**config.mk**
```make
export PLATFORM = ihp-sg13g2
export DESIGN_NAME = ps2_num_input
export DESIGN_NICKNAME = d
export VERILOG_FILES = /design/src/rtl/ps2_num_input.sv
export SDC_FILE = /design/constraint.sdc
export NUM_CORES = 1
export LEC_CHECK = 0
export BUFFER_PORTS_ARGS = -buffer_cell sg13g2_buf_1
export CORE_MARGIN = 25
export CORE_UTILIZATION = 50
export DETAILED_ROUTE_END_ITERATION = 10
export HOLD_SLACK_MARGIN = 0.12
export PLACE_DENSITY = 0.76
export SKIP_LAST_GASP = 1
export SYNTH_ARGS = -nofsm -noshare
export SYNTH_HDL_FRONTEND = slang
export SYNTH_SLANG_ARGS = --single-unit
export TNS_END_PERCENT = 50
```
**constraint.sdc**
```tcl
create_clock -name clk -period 5 [get_ports clk]
set_clock_uncertainty 0.15 [all_clocks]
set_input_delay 0.75 -clock clk [delete_from_list [all_inputs] [get_ports clk]]
set_output_delay 0.75 -clock clk [all_outputs]
set_load 0.03 [all_outputs]
```
**src/rtl/ps2_num_input.sv**
```systemverilog
// PS/2 keyboard numeric entry: filtered line receiver, scancode decoder and a
// decimal accumulator that hands a committed value to the CPU.
//
// state    | meaning
// ---------+------------------------------------------------------------
// S_IDLE   | waiting for a start bit (data low on a PS/2 clock fall)
// S_DATA   | shifting in 8 data bits, LSB first
// S_PARITY | capturing the parity bit
// S_STOP   | checking stop bit and odd parity, then acting on the code
module ps2_num_input #(
   parameter int DATA_WIDTH = 16,
   parameter int MAX_DIGITS = 5,
   parameter int FILTER_LEN = 8,
   parameter int TIMEOUT    = 50000
) (
   input  logic                    clk,
   input  logic                    rst_n,
   input  logic [1:0]              kbd,
   input  logic                    status,
   output logic                    control,
   output logic [DATA_WIDTH-1:0]   in,
   output logic [4*MAX_DIGITS-1:0] digits,
   output logic                    frame_err
);

   localparam int FW = $clog2(FILTER_LEN + 1);
   localparam int TW = $clog2(TIMEOUT + 1);
   localparam int CW = $clog2(MAX_DIGITS + 1);
   localparam int DB = 4 * MAX_DIGITS;
   localparam logic [DATA_WIDTH+3:0] MAXV = {4'b0, {DATA_WIDTH{1'b1}}};

   typedef enum logic [1:0] {S_IDLE, S_DATA, S_PARITY, S_STOP} state_t;

   logic [1:0]            sync1, sync2, filt;
   logic                  clk_q, fall, timeout, code_ok, err_d;
   state_t                state_q, state_d;
   logic [7:0]            sh_q;
   logic                  par_q;
   logic [2:0]            bit_cnt_q;
   logic [TW-1:0]         tmr_q;
   logic [DATA_WIDTH-1:0] acc_q;
   logic [CW-1:0]         cnt_q;
   logic                  brk_q;
   logic [4:0]            dec;
   logic [DB-1:0]         dig_push, dig_pop;

   always_ff @(posedge clk or negedge rst_n) begin
      if (!rst_n) begin
         sync1 <= 2'b11;
         sync2 <= 2'b11;
      end else begin
         sync1 <= kbd;
         sync2 <= sync1;
      end
   end

   // Each line flips only after FILTER_LEN consecutive samples disagree with it.
   for (genvar g = 0; g < 2; g++) begin : g_filt
      logic          f_q;
      logic [FW-1:0] fcnt_q;
      always_ff @(posedge clk or negedge rst_n) begin
         if (!rst_n) begin
            f_q    <= 1'b1;
            fcnt_q <= FW'(FILTER_LEN - 1);
         end else if (sync2[g] == f_q) begin
            fcnt_q <= FW'(FILTER_LEN - 1);
         end else if (fcnt_q == '0) begin
            f_q    <= sync2[g];
            fcnt_q <= FW'(FILTER_LEN - 1);
         end else begin
            fcnt_q <= fcnt_q - 1'b1;
         end
      end
      assign filt[g] = f_q;
   end

   always_ff @(posedge clk or negedge rst_n) begin
      if (!rst_n) clk_q <= 1'b1;
      else        clk_q <= filt[0];
   end

   assign fall    = clk_q & ~filt[0];
   assign timeout = (state_q != S_IDLE) && !fall && (tmr_q == '0);

   always_ff @(posedge clk or negedge rst_n) begin
      if (!rst_n) state_q <= S_IDLE;
      else        state_q <= state_d;
   end

   always_comb begin
      state_d = state_q;
      unique case (state_q)
         S_IDLE:   if (fall && !filt[1])               state_d = S_DATA;
         S_DATA:   if (fall && bit_cnt_q == 3'd7)      state_d = S_PARITY;
         S_PARITY: if (fall)                           state_d = S_STOP;
         S_STOP:   if (fall)                           state_d = S_IDLE;
         default:                                      state_d = S_IDLE;
      endcase
      if (timeout) state_d = S_IDLE;
   end

   always_comb begin
      code_ok = 1'b0;
      err_d   = timeout;
      if (state_q == S_STOP && fall) begin
         if (filt[1] && (^{sh_q, par_q})) code_ok = 1'b1;
         else                             err_d   = 1'b1;
      end
   end

   always_ff @(posedge clk or negedge rst_n) begin
      if (!rst_n) begin
         sh_q      <= '0;
         par_q     <= 1'b0;
         bit_cnt_q <= '0;
         tmr_q     <= TW'(TIMEOUT - 1);
         frame_err <= 1'b0;
      end else begin
         frame_err <= err_d;
         if (state_q == S_IDLE || fall) tmr_q <= TW'(TIMEOUT - 1);
         else if (tmr_q != '0)          tmr_q <= tmr_q - 1'b1;
         if (fall) begin
            case (state_q)
               S_IDLE:   bit_cnt_q <= '0;
               S_DATA: begin
                  sh_q      <= {filt[1], sh_q[7:1]};
                  bit_cnt_q <= bit_cnt_q + 1'b1;
               end
               S_PARITY: par_q <= filt[1];
               default: ;
            endcase
         end
      end
   end

   function automatic logic [4:0] decode(input logic [7:0] c);
      case (c)
         8'h45: return 5'h10;
         8'h16: return 5'h11;
         8'h1E: return 5'h12;
         8'h26: return 5'h13;
         8'h25: return 5'h14;
         8'h2E: return 5'h15;
         8'h36: return 5'h16;
         8'h3D: return 5'h17;
         8'h3E: return 5'h18;
         8'h46: return 5'h19;
         default: return 5'h00;
      endcase
   endfunction

   // Saturating at every step equals saturating acc*10+d incrementally.
   function automatic logic [DATA_WIDTH-1:0] bcd_val(input logic [DB-1:0] bcd);
      logic [DATA_WIDTH+3:0] v;
      v = '0;
      for (int i = MAX_DIGITS - 1; i >= 0; i--) begin
         v = v * (DATA_WIDTH + 4)'(10) + (DATA_WIDTH + 4)'(bcd[4*i +: 4]);
         if (v > MAXV) v = MAXV;
      end
      return v[DATA_WIDTH-1:0];
   endfunction

   assign dec      = decode(sh_q);
   assign dig_push = (digits << 4) | DB'(dec[3:0]);
   assign dig_pop  = digits >> 4;

   always_ff @(posedge clk or negedge rst_n) begin
      if (!rst_n) begin
         control <= 1'b0;
         in      <= '0;
         digits  <= '0;
         acc_q   <= '0;
         cnt_q   <= '0;
         brk_q   <= 1'b0;
      end else begin
         if (control && !status) control <= 1'b0;
         if (code_ok) begin
            if (sh_q == 8'hF0) begin
               brk_q <= 1'b1;
            end else if (sh_q == 8'hE0) begin
               brk_q <= brk_q;
            end else if (brk_q) begin
               brk_q <= 1'b0;
            end else if (dec[4]) begin
               if (cnt_q < CW'(MAX_DIGITS)) begin
                  digits <= dig_push;
                  acc_q  <= bcd_val(dig_push);
                  cnt_q  <= cnt_q + 1'b1;
               end
            end else if (sh_q == 8'h66) begin
               if (cnt_q != '0) begin
                  digits <= dig_pop;
                  acc_q  <= bcd_val(dig_pop);
                  cnt_q  <= cnt_q - 1'b1;
               end
            end else if (sh_q == 8'h5A) begin
               if (status && cnt_q != '0 && !control) begin
                  in      <= acc_q;
                  control <= 1'b1;
                  acc_q   <= '0;
                  cnt_q   <= '0;
                  digits  <= '0;
               end
            end
         end
      end
   end

endmodule

```
**ihp-sg13g2_excerpts/config.mk**
```make
# Excerpt of ihp-sg13g2/config.mk
# A value set with ?= is a default, which the design's own settings replace.
export DONT_USE_CELLS += \
sg13g2_lgcp_1 \
sg13g2_sighold \
sg13g2_slgcp_1 \
sg13g2_dfrbp_2
export MIN_ROUTING_LAYER    ?= Metal2
export MAX_ROUTING_LAYER    ?= Metal5
```
**ihp-sg13g2_excerpts/tech.lef**
```lef
# Excerpt of ihp-sg13g2/lef/sg13g2_tech.lef
LAYER Metal2
  TYPE ROUTING ;
  DIRECTION VERTICAL ;
  PITCH 0.48 ;
  WIDTH 0.20 ;
END Metal2
LAYER Metal3
  TYPE ROUTING ;
  DIRECTION HORIZONTAL ;
  PITCH 0.42 ;
  WIDTH 0.20 ;
END Metal3
LAYER Metal4
  TYPE ROUTING ;
  DIRECTION VERTICAL ;
  PITCH 0.48 ;
  WIDTH 0.20 ;
END Metal4
LAYER Metal5
  TYPE ROUTING ;
  DIRECTION HORIZONTAL ;
  PITCH 0.42 ;
  WIDTH 0.20 ;
END Metal5
# Excerpt of ihp-sg13g2/lef/sg13g2_stdcell.lef
SITE CoreSite
  CLASS CORE ;
  SIZE 0.48 BY 3.78 ;
END CoreSite
```
**ihp-sg13g2_excerpts/setRC.tcl**
```tcl
# Excerpt of ihp-sg13g2/setRC.tcl
# Resistance in kohm and capacitance in pF, per um of wire. Final timing uses extracted values instead.
set_layer_rc -layer Metal2 -resistance 2.53519E-03 -capacitance 1.69121E-04
set_layer_rc -layer Metal3 -resistance 1.54329E-03 -capacitance 1.82832E-04
set_layer_rc -layer Metal4 -resistance 6.31424E-04 -capacitance 1.66454E-04
set_layer_rc -layer Metal5 -resistance 6.84051E-04 -capacitance 8.57431E-05
set_wire_rc -signal -resistance 2.07259E-03 -capacitance 1.73072E-04
set_wire_rc -clock -resistance 2.48603E-03 -capacitance 1.44812E-04
```
**ihp-sg13g2_excerpts/cells.lib**
```liberty
/* Excerpt of the cell library that the flow read, with its values unchanged. It holds, for a
   selection of cell families, the type with the most total area after synthesis. Some cells of the
   worst setup path after layout are included. Delay tables are given for some arcs of that path,
   cut to the rows and columns near its slews and loads. Of an arc's conditions, only those that set
   its delay on the path are kept. The other tables are samples, cut to their first index points.
   Other cells, attributes and tables are omitted. */
/* ihp-sg13g2/lib/sg13g2_stdcell_typ_1p20V_25C.lib */
library (sg13g2_stdcell_typ_1p20V_25C) {
  delay_model : table_lookup;
  capacitive_load_unit (1,pf);
  leakage_power_unit : "1pW";
  time_unit : "1ns";
  voltage_unit : "1V";
  nom_temperature : 25;
  nom_voltage : 1.2;
  operating_conditions (sg13g2_stdcell_typ_1p20V_25C) {
    process : 1;
    temperature : 25;
    voltage : 1.2;
  }
  power_lut_template (POWER_7x7ds1) {
    variable_1 : input_transition_time;
    variable_2 : total_output_net_capacitance;
  }
  lu_table_template (TIMING_DELAY_7x7ds1) {
    variable_1 : input_net_transition;
    variable_2 : total_output_net_capacitance;
  }
  power_lut_template (passive_POWER_7x1ds1) {
    variable_1 : input_transition_time;
  }
  cell (sg13g2_and2_1) {
    area : 9.072;
    pin (X) {
      direction : "output";
      function : "(A*B)";
      timing () {
        related_pin : "A";
        timing_sense : positive_unate;
        timing_type : combinational;
        cell_fall (TIMING_DELAY_7x7ds1) {
          index_1 ("0.0186, 0.0966");
          index_2 ("0.001, 0.0234, 0.039");
          values ( \
            "0.0563805, 0.112298, 0.147222", \
            "0.0899375, 0.147249, 0.182314" \
          );
        }
      }
    }
    pin (A) {
      direction : "input";
      capacitance : 0.00254256;
    }
    pin (B) {
      direction : "input";
      capacitance : 0.00253612;
    }
  }
  cell (sg13g2_buf_2) {
    area : 9.072;
    pin (X) {
      direction : "output";
      function : "A";
      timing () {
        related_pin : "A";
        timing_sense : positive_unate;
        timing_type : combinational;
        cell_rise (TIMING_DELAY_7x7ds1) {
          index_1 ("0.0186, 0.0966, 0.174, 0.3294");
          index_2 ("0.001, 0.0468");
          values ( \
            "0.0560683, 0.126202", \
            "0.0935084, 0.164723", \
            "0.117733, 0.190429", \
            "0.152792, 0.229717" \
          );
        }
      }
    }
    pin (A) {
      direction : "input";
      capacitance : 0.00261926;
    }
  }
  cell (sg13g2_dfrbpq_1) {
    area : 48.9888;
    cell_leakage_power : 510.516;
    pin (Q) {
      direction : "output";
      function : "IQ";
    }
    pin (CLK) {
      direction : "input";
      capacitance : 0.00276968;
      internal_power () {
        rise_power (passive_POWER_7x1ds1) {
          index_1 ("0.0186, 0.0966");
          values ( \
            "0.0110468, 0.0106605" \
          );
        }
      }
    }
    pin (D) {
      direction : "input";
      capacitance : 0.00141962;
    }
    pin (RESET_B) {
      direction : "input";
      capacitance : 0.00508666;
    }
    ff (IQ,IQN) {
      clear : "RESET_B'";
      clocked_on : "CLK";
      next_state : "D";
    }
  }
  cell (sg13g2_mux2_1) {
    area : 18.144;
    pin (X) {
      direction : "output";
      function : "(!S*A0)+(S*A1)";
      timing () {
        related_pin : "S";
        timing_sense : negative_unate;
        timing_type : combinational;
        when : "(A0 * !A1)";
        cell_fall (TIMING_DELAY_7x7ds1) {
          index_1 ("0.0966, 0.174");
          index_2 ("0.001, 0.0234, 0.039");
          values ( \
            "0.171992, 0.237997, 0.274246", \
            "0.193266, 0.259153, 0.295551" \
          );
        }
      }
    }
    pin (A0) {
      direction : "input";
      capacitance : 0.00278055;
    }
    pin (A1) {
      direction : "input";
      capacitance : 0.00288461;
    }
    pin (S) {
      direction : "input";
      capacitance : 0.00505031;
    }
  }
  cell (sg13g2_nand2_2) {
    area : 10.8864;
    pin (Y) {
      direction : "output";
      function : "!(A*B)";
      timing () {
        related_pin : "B";
        timing_sense : negative_unate;
        timing_type : combinational;
        cell_fall (TIMING_DELAY_7x7ds1) {
          index_1 ("0.0186, 0.0966");
          index_2 ("0.001, 0.0468, 0.078");
          values ( \
            "0.0335398, 0.133185, 0.199677", \
            "0.0573555, 0.170153, 0.237361" \
          );
        }
      }
    }
    pin (A) {
      direction : "input";
      capacitance : 0.00559162;
    }
    pin (B) {
      direction : "input";
      capacitance : 0.00571313;
    }
  }
  cell (sg13g2_o21ai_1) {
    area : 9.072;
    cell_leakage_power : 126.64;
    pin (Y) {
      direction : "output";
      function : "!((A1+A2)*B1)";
    }
    pin (A1) {
      direction : "input";
      capacitance : 0.00337155;
    }
    pin (A2) {
      direction : "input";
      capacitance : 0.0033406;
    }
    pin (B1) {
      direction : "input";
      capacitance : 0.00320963;
    }
  }
  cell (sg13g2_xnor2_1) {
    area : 14.5152;
    cell_leakage_power : 194.767;
    pin (Y) {
      direction : "output";
      function : "!(A^B)";
      internal_power () {
        related_pin : "B";
        rise_power (POWER_7x7ds1) {
          index_1 ("0.0186, 0.0966, 0.174");
          index_2 ("0.001, 0.0234, 0.039");
          values ( \
            "0.00795466, 0.0079216, 0.00774113", \
            "0.00761747, 0.00777512, 0.00773681", \
            "0.00762305, 0.00778906, 0.00773407" \
          );
        }
      }
    }
    pin (A) {
      direction : "input";
      capacitance : 0.00562179;
    }
    pin (B) {
      direction : "input";
      capacitance : 0.00508831;
    }
  }
}
```
# == Cells and area after synthesis, for the excerpt's cell types ==
# synth_cell_usage
cell,n,total_area_um2
dfrbpq_1,103,5045.8
xnor2_1,115,1669.2
o21ai_1,181,1642.0
mux2_1,68,1233.8
buf_2,56,508.0
and2_1,44,399.2
nand2_2,4,43.5
other types (31),1238,11751.6
total,1809,22293.2

# == Worst setup path after layout, arc by arc ==
# Loads are pin plus wire capacitance. Wire resistance can move a delay away from a plain table lookup.
# layout_launch
path_kind,register to register
launch_clk_at_ns,0.2889
# layout_path_arcs
cell,arc,edges,input_wire_delay_ns,input_slew_ns,fanout,load_cap_pF,cell_delay_ns,t_out_ns
dfrbpq_1,CLK -> Q,rise -> rise,0.0000,0.0323,2,0.0138,0.2002,0.4892
buf_2,A -> X,rise -> rise,0.0002,0.0648,8,0.0413,0.1402,0.6295
buf_1,A -> X,rise -> rise,0.0006,0.0933,6,0.0236,0.1483,0.7785
buf_1,A -> X,rise -> rise,0.0003,0.1028,4,0.0178,0.1343,0.9130
nor2b_1,B_N -> Y,rise -> rise,0.0003,0.0812,3,0.0156,0.1843,1.0976
o21ai_1,A1 -> Y,rise -> fall,0.0001,0.1496,4,0.0160,0.1598,1.2575
nand2_1,A -> Y,fall -> rise,0.0001,0.1202,4,0.0197,0.1245,1.3820
xnor2_1,B -> Y,rise -> rise,0.0001,0.1070,2,0.0089,0.1285,1.5106
mux2_1,S -> X,rise -> fall,0.0000,0.1174,3,0.0185,0.2291,1.7398
and2_1,A -> X,fall -> fall,0.0002,0.0821,2,0.0074,0.1000,1.8401
a21oi_1,A2 -> Y,fall -> rise,0.0001,0.0353,4,0.0184,0.1639,2.0041
buf_1,A -> X,rise -> rise,0.0002,0.1758,7,0.0370,0.2086,2.2129
[... 5 more ...],n/a,n/a,n/a,n/a,n/a,n/a,n/a,n/a
nand2_2,B -> Y,fall -> rise,0.0001,0.1237,8,0.0429,0.1371,3.2455
buf_2,A -> X,rise -> rise,0.0008,0.1217,7,0.0329,0.1510,3.3974
nand3_1,A -> Y,rise -> fall,0.0004,0.0780,2,0.0099,0.1210,3.5188
a22oi_1,B2 -> Y,fall -> rise,0.0000,0.1245,1,0.0079,0.1280,3.6469
xor2_1,B -> X,rise -> rise,0.0001,0.1078,2,0.0131,0.1797,3.8267
xor2_1,A -> X,rise -> fall,0.0002,0.1467,2,0.0158,0.1591,3.9860
nor2_2,A -> Y,fall -> rise,0.0002,0.1280,2,0.0105,0.1011,4.0873
nand2_2,B -> Y,rise -> fall,0.0001,0.0763,3,0.0137,0.0813,4.1687
a21oi_2,A1 -> Y,fall -> rise,0.0001,0.0675,8,0.0371,0.1686,4.3374
buf_2,A -> X,rise -> rise,0.0005,0.1754,7,0.0327,0.1682,4.5062
o21ai_1,A1 -> Y,rise -> fall,0.0002,0.0788,1,0.0092,0.1039,4.6103
a22oi_1,B1 -> Y,fall -> rise,0.0001,0.0811,1,0.0064,0.1147,4.7252
# layout_path_end
t_arrival_ns,4.7252
required_ns,5.0130
path_slack_ns,0.2878

==> results.yml <==
outcome:
  status: "complete, but fails checks"
  violations: "max-fanout violations"
route:
  wl_per_cell_um: 24.6
  routed-via-count: 12800
  drt_first_iter_violations: 1078
  drt-pass1-iter-count: 5
  wl_metal2_um: 23700
  dr_wl_metal4_um: 2790
  via_per_inst: 6.91
  route.detailed.drc: 0
  routed-wl-metal3_um: 19000
  routed_wl_um: 45500
  ant_nets: 0
sta:
  drv_fanout: 1
  fmax_mhz: 212
  worstMarginPinSlew_ns: 0.423
  setup_viol: 0
  final_hold_viol_count: 0
  finalCritPeriodShare: 0.942
  slew_viol_final: 0
  period_minus_slack_ns: 4.71
  max_slew_margin: 0.831
  setup_slack_ns: 0.288
die:
  die_area_mm2: 0.0682
  floorplan.die.height_um: 261
  taps: 0
  start_util: 0.509
  num_rows: 55
  core_mm2: 0.0438
  pin_count: 43
  die_w_um: 261
critical_path:
  cp.arrival_ns: 4.73
  critical_path.top_delay_family: "simple AND/OR/NAND/NOR gates"
  crit_type: "reg2reg"
  cp-start-kind: "flip-flop"
  crit_buf_inv: 6
  worstSetupEndpointType: "flip-flop"
  cp_slowest_stage_delay_ns: 0.23
  critPathSlowestCell: "mux2_1"
  cp_max_fo: 8
  cp.required_ns: 5.01
clock_tree:
  max-clock-path-buffers: 2
  cts_buffers: 17
  clkTransAtPathRegs_ns: 0.03
  cts_tree: "built"
  clock_tree.root_cell: "buf_8"
  htreeDepth: 4
  clk-insertion-delay-late_ns: 0.30
  cts.sinks: 103
power:
  combinationalPowerShare: 0.058
  switchingPower_mw: 0.352
  pwr-share-seq: 0.580
  power_frac_clock: 0.362
  p_total_mw: 2.04
  p_int_mw: 1.68
  p_leak_nw: 1420
  switching_share: 0.173
  ir_drop_uv: 3820
  power.density_mw_per_mm2: 89.5
grt:
  grt_pass1_wl_um: 74200
  grt_max_degree: 17
  grt_usage: 0.0860
  antenna_found_initial: 0
  grt_pass1_vias: 11900
  grt.overflow.total: 0
synthesis:
  ys.flop_type: "dfrbpq_1"
  yosys_warnings: 1
  synth_most_common_cell: "o21ai_1"
  syn_area_per_cell_um2: 12.3
  synthCells: 1809
  synth.distinct_cells: 38
  seq_area_frac_synth: 0.226
  yosys.area.top_type: "dfrbpq_1"
  synth_common_cells: "o21ai_1 (181), nor2_1 (172), a21oi_1 (144), buf_1 (138), nand2_1 (137)"
  synth_top_area_frac: 0.226
  synth_area_leaders: "dfrbpq_1 (23%), xnor2_1 (7.5%), o21ai_1 (7.4%)"
  syn-cell-area_mm2: 0.0223
  ys_ff_latch: 103
  synth_nets: 1814
cells_and_area:
  insertedDiodeCount: 0
  fillers: 2587
  final_nets: 1845
  areaGrowthSynthToFinish_pct: 2.00
  drive_above_1_share: 0.0314
min_path:
  worst_hold_path_type: "reg2reg"
place:
  hpwlAfterDp_um: 35700
  io_buffers: 42
  dpl_worst_slack_ns: 0.170
  gp_congestion: 0.485
run:
  maxCapViolCount: 0
registers in the layout (all words and copies together) (netlist names), 3 cells and up:
name,flops
acc_q,16
bit_cnt_q,3
cnt_q,3
digits,20
g_filt.fcnt_q,8
in,16
sh_q,8
tmr_q,16
layout by cell type (no fill, tap or decap), types with 13 or more instances in the layout:
cell,count
a21o_1,38
and3_1,13
a21oi_1,142
xor2_1,47
o21ai_1,181
nand2_1,136
nand4_1,25
a221oi_1,41
nand3b_1,14
nand2b_1,39
nor2_1,170
nor3_1,73
mux2_1,68
or2_1,24
nor2b_1,32
a22oi_1,56
dfrbpq_1,103
nand3_1,84
nor4_1,27
and2_1,44
buf_1,224
xnor2_1,115
inv_1,64
buf_16,16
per-stage QoR:
stage	cells	hold slack (ns)	cell area [µm²]	setup TNS, ns	util
floorplan	1809	0.0336	22300	0	-
global placement	1807	0.0344	21800	0	0.497
detailed placement	1807	0.0398	21800	0	0.497
CTS	1836	0.131	22600	0	0.516
global route	1847	0.143	22700	-0.0171	0.519
finish	1847	0.129	22700	0	0.519
cells by family (layout without fill, tap and decap cells):
logic type / Yosys count / in the layout / share of synthesized area
buffers and inverters: 285 / 323 / 0.112
and+or+nand+nor: 723 / 723 / 0.286
xor gates and xnor gates: 162 / 162 / 0.105
AOI/OAI and AO/OA: 466 / 466 / 0.212
muxes: 70 / 70 / 0.0579
DFF: 103 / 103 / 0.226
repair_timing:
| item | in CTS | in global routing |
|---|---|---|
| setup buffers | 0 | 11 |
| hold buffers | 3 | 0 |
| endpoints found under the hold margin | 3 | 0 |
| gates resized for setup | 0 | 9 |
| endpoints found under the setup margin | 0 | 14 |
cell type report:
class | count | area (µm²) | area share
Multi-Input combinational cell | 1421 | 14800 | 0.650
Timing Repair Buffer | 240 | 1810 | 0.0795
Clock inverter | 9 | 49.0 | 0.00215
Sequential cell | 103 | 5050 | 0.222
Inverter | 57 | 314 | 0.0138
Clock buffer | 17 | 749 | 0.0330
tightest hold or removal path: stages, from the launching register on:
cell	delay, ns
dfrbpq_1	0.18
nand2_1	0.04
nor2_1	0.03
per-layer routing:
layer / global-route usage / vias to the layer above / part of all wire
Metal5: 0 / - / 0.00051
Metal4: 0.00378 / 4 / 0.061
Metal3: 0.124 / 531 / 0.42
Metal2: 0.228 / 5863 / 0.52
Metal1: - / 6367 / -
power by group through the flow:
stage,combinational (mW),sequential (mW),clock (mW)
after floorplan,0.0999,1.17,0
after global placement,0.110,1.19,0
after detailed placement,0.112,1.19,0
after CTS,0.118,1.18,0.745
after global routing,0.132,1.18,0.773
final,0.118,1.18,0.737
worst paths after layout:
path | slack, ns | cells after the start | start | end
worst max-delay path | 0.29 | 28 | digits[13] | acc_q[3]
worst min-delay path | 0.13 | 2 | g_filt[1].fcnt_q[3] | g_filt[1].fcnt_q[3]
worst max register to register | 0.29 | 28 | digits[13] | acc_q[3]
worst min register to register | 0.13 | 2 | g_filt[1].fcnt_q[3] | g_filt[1].fcnt_q[3]
max in group asynchronous | 2.86 | 6 | rst_n | in[6]
min in group asynchronous | 0.58 | 1 | rst_n | bit_cnt_q[2]
(Power assumes the default switching activity.)
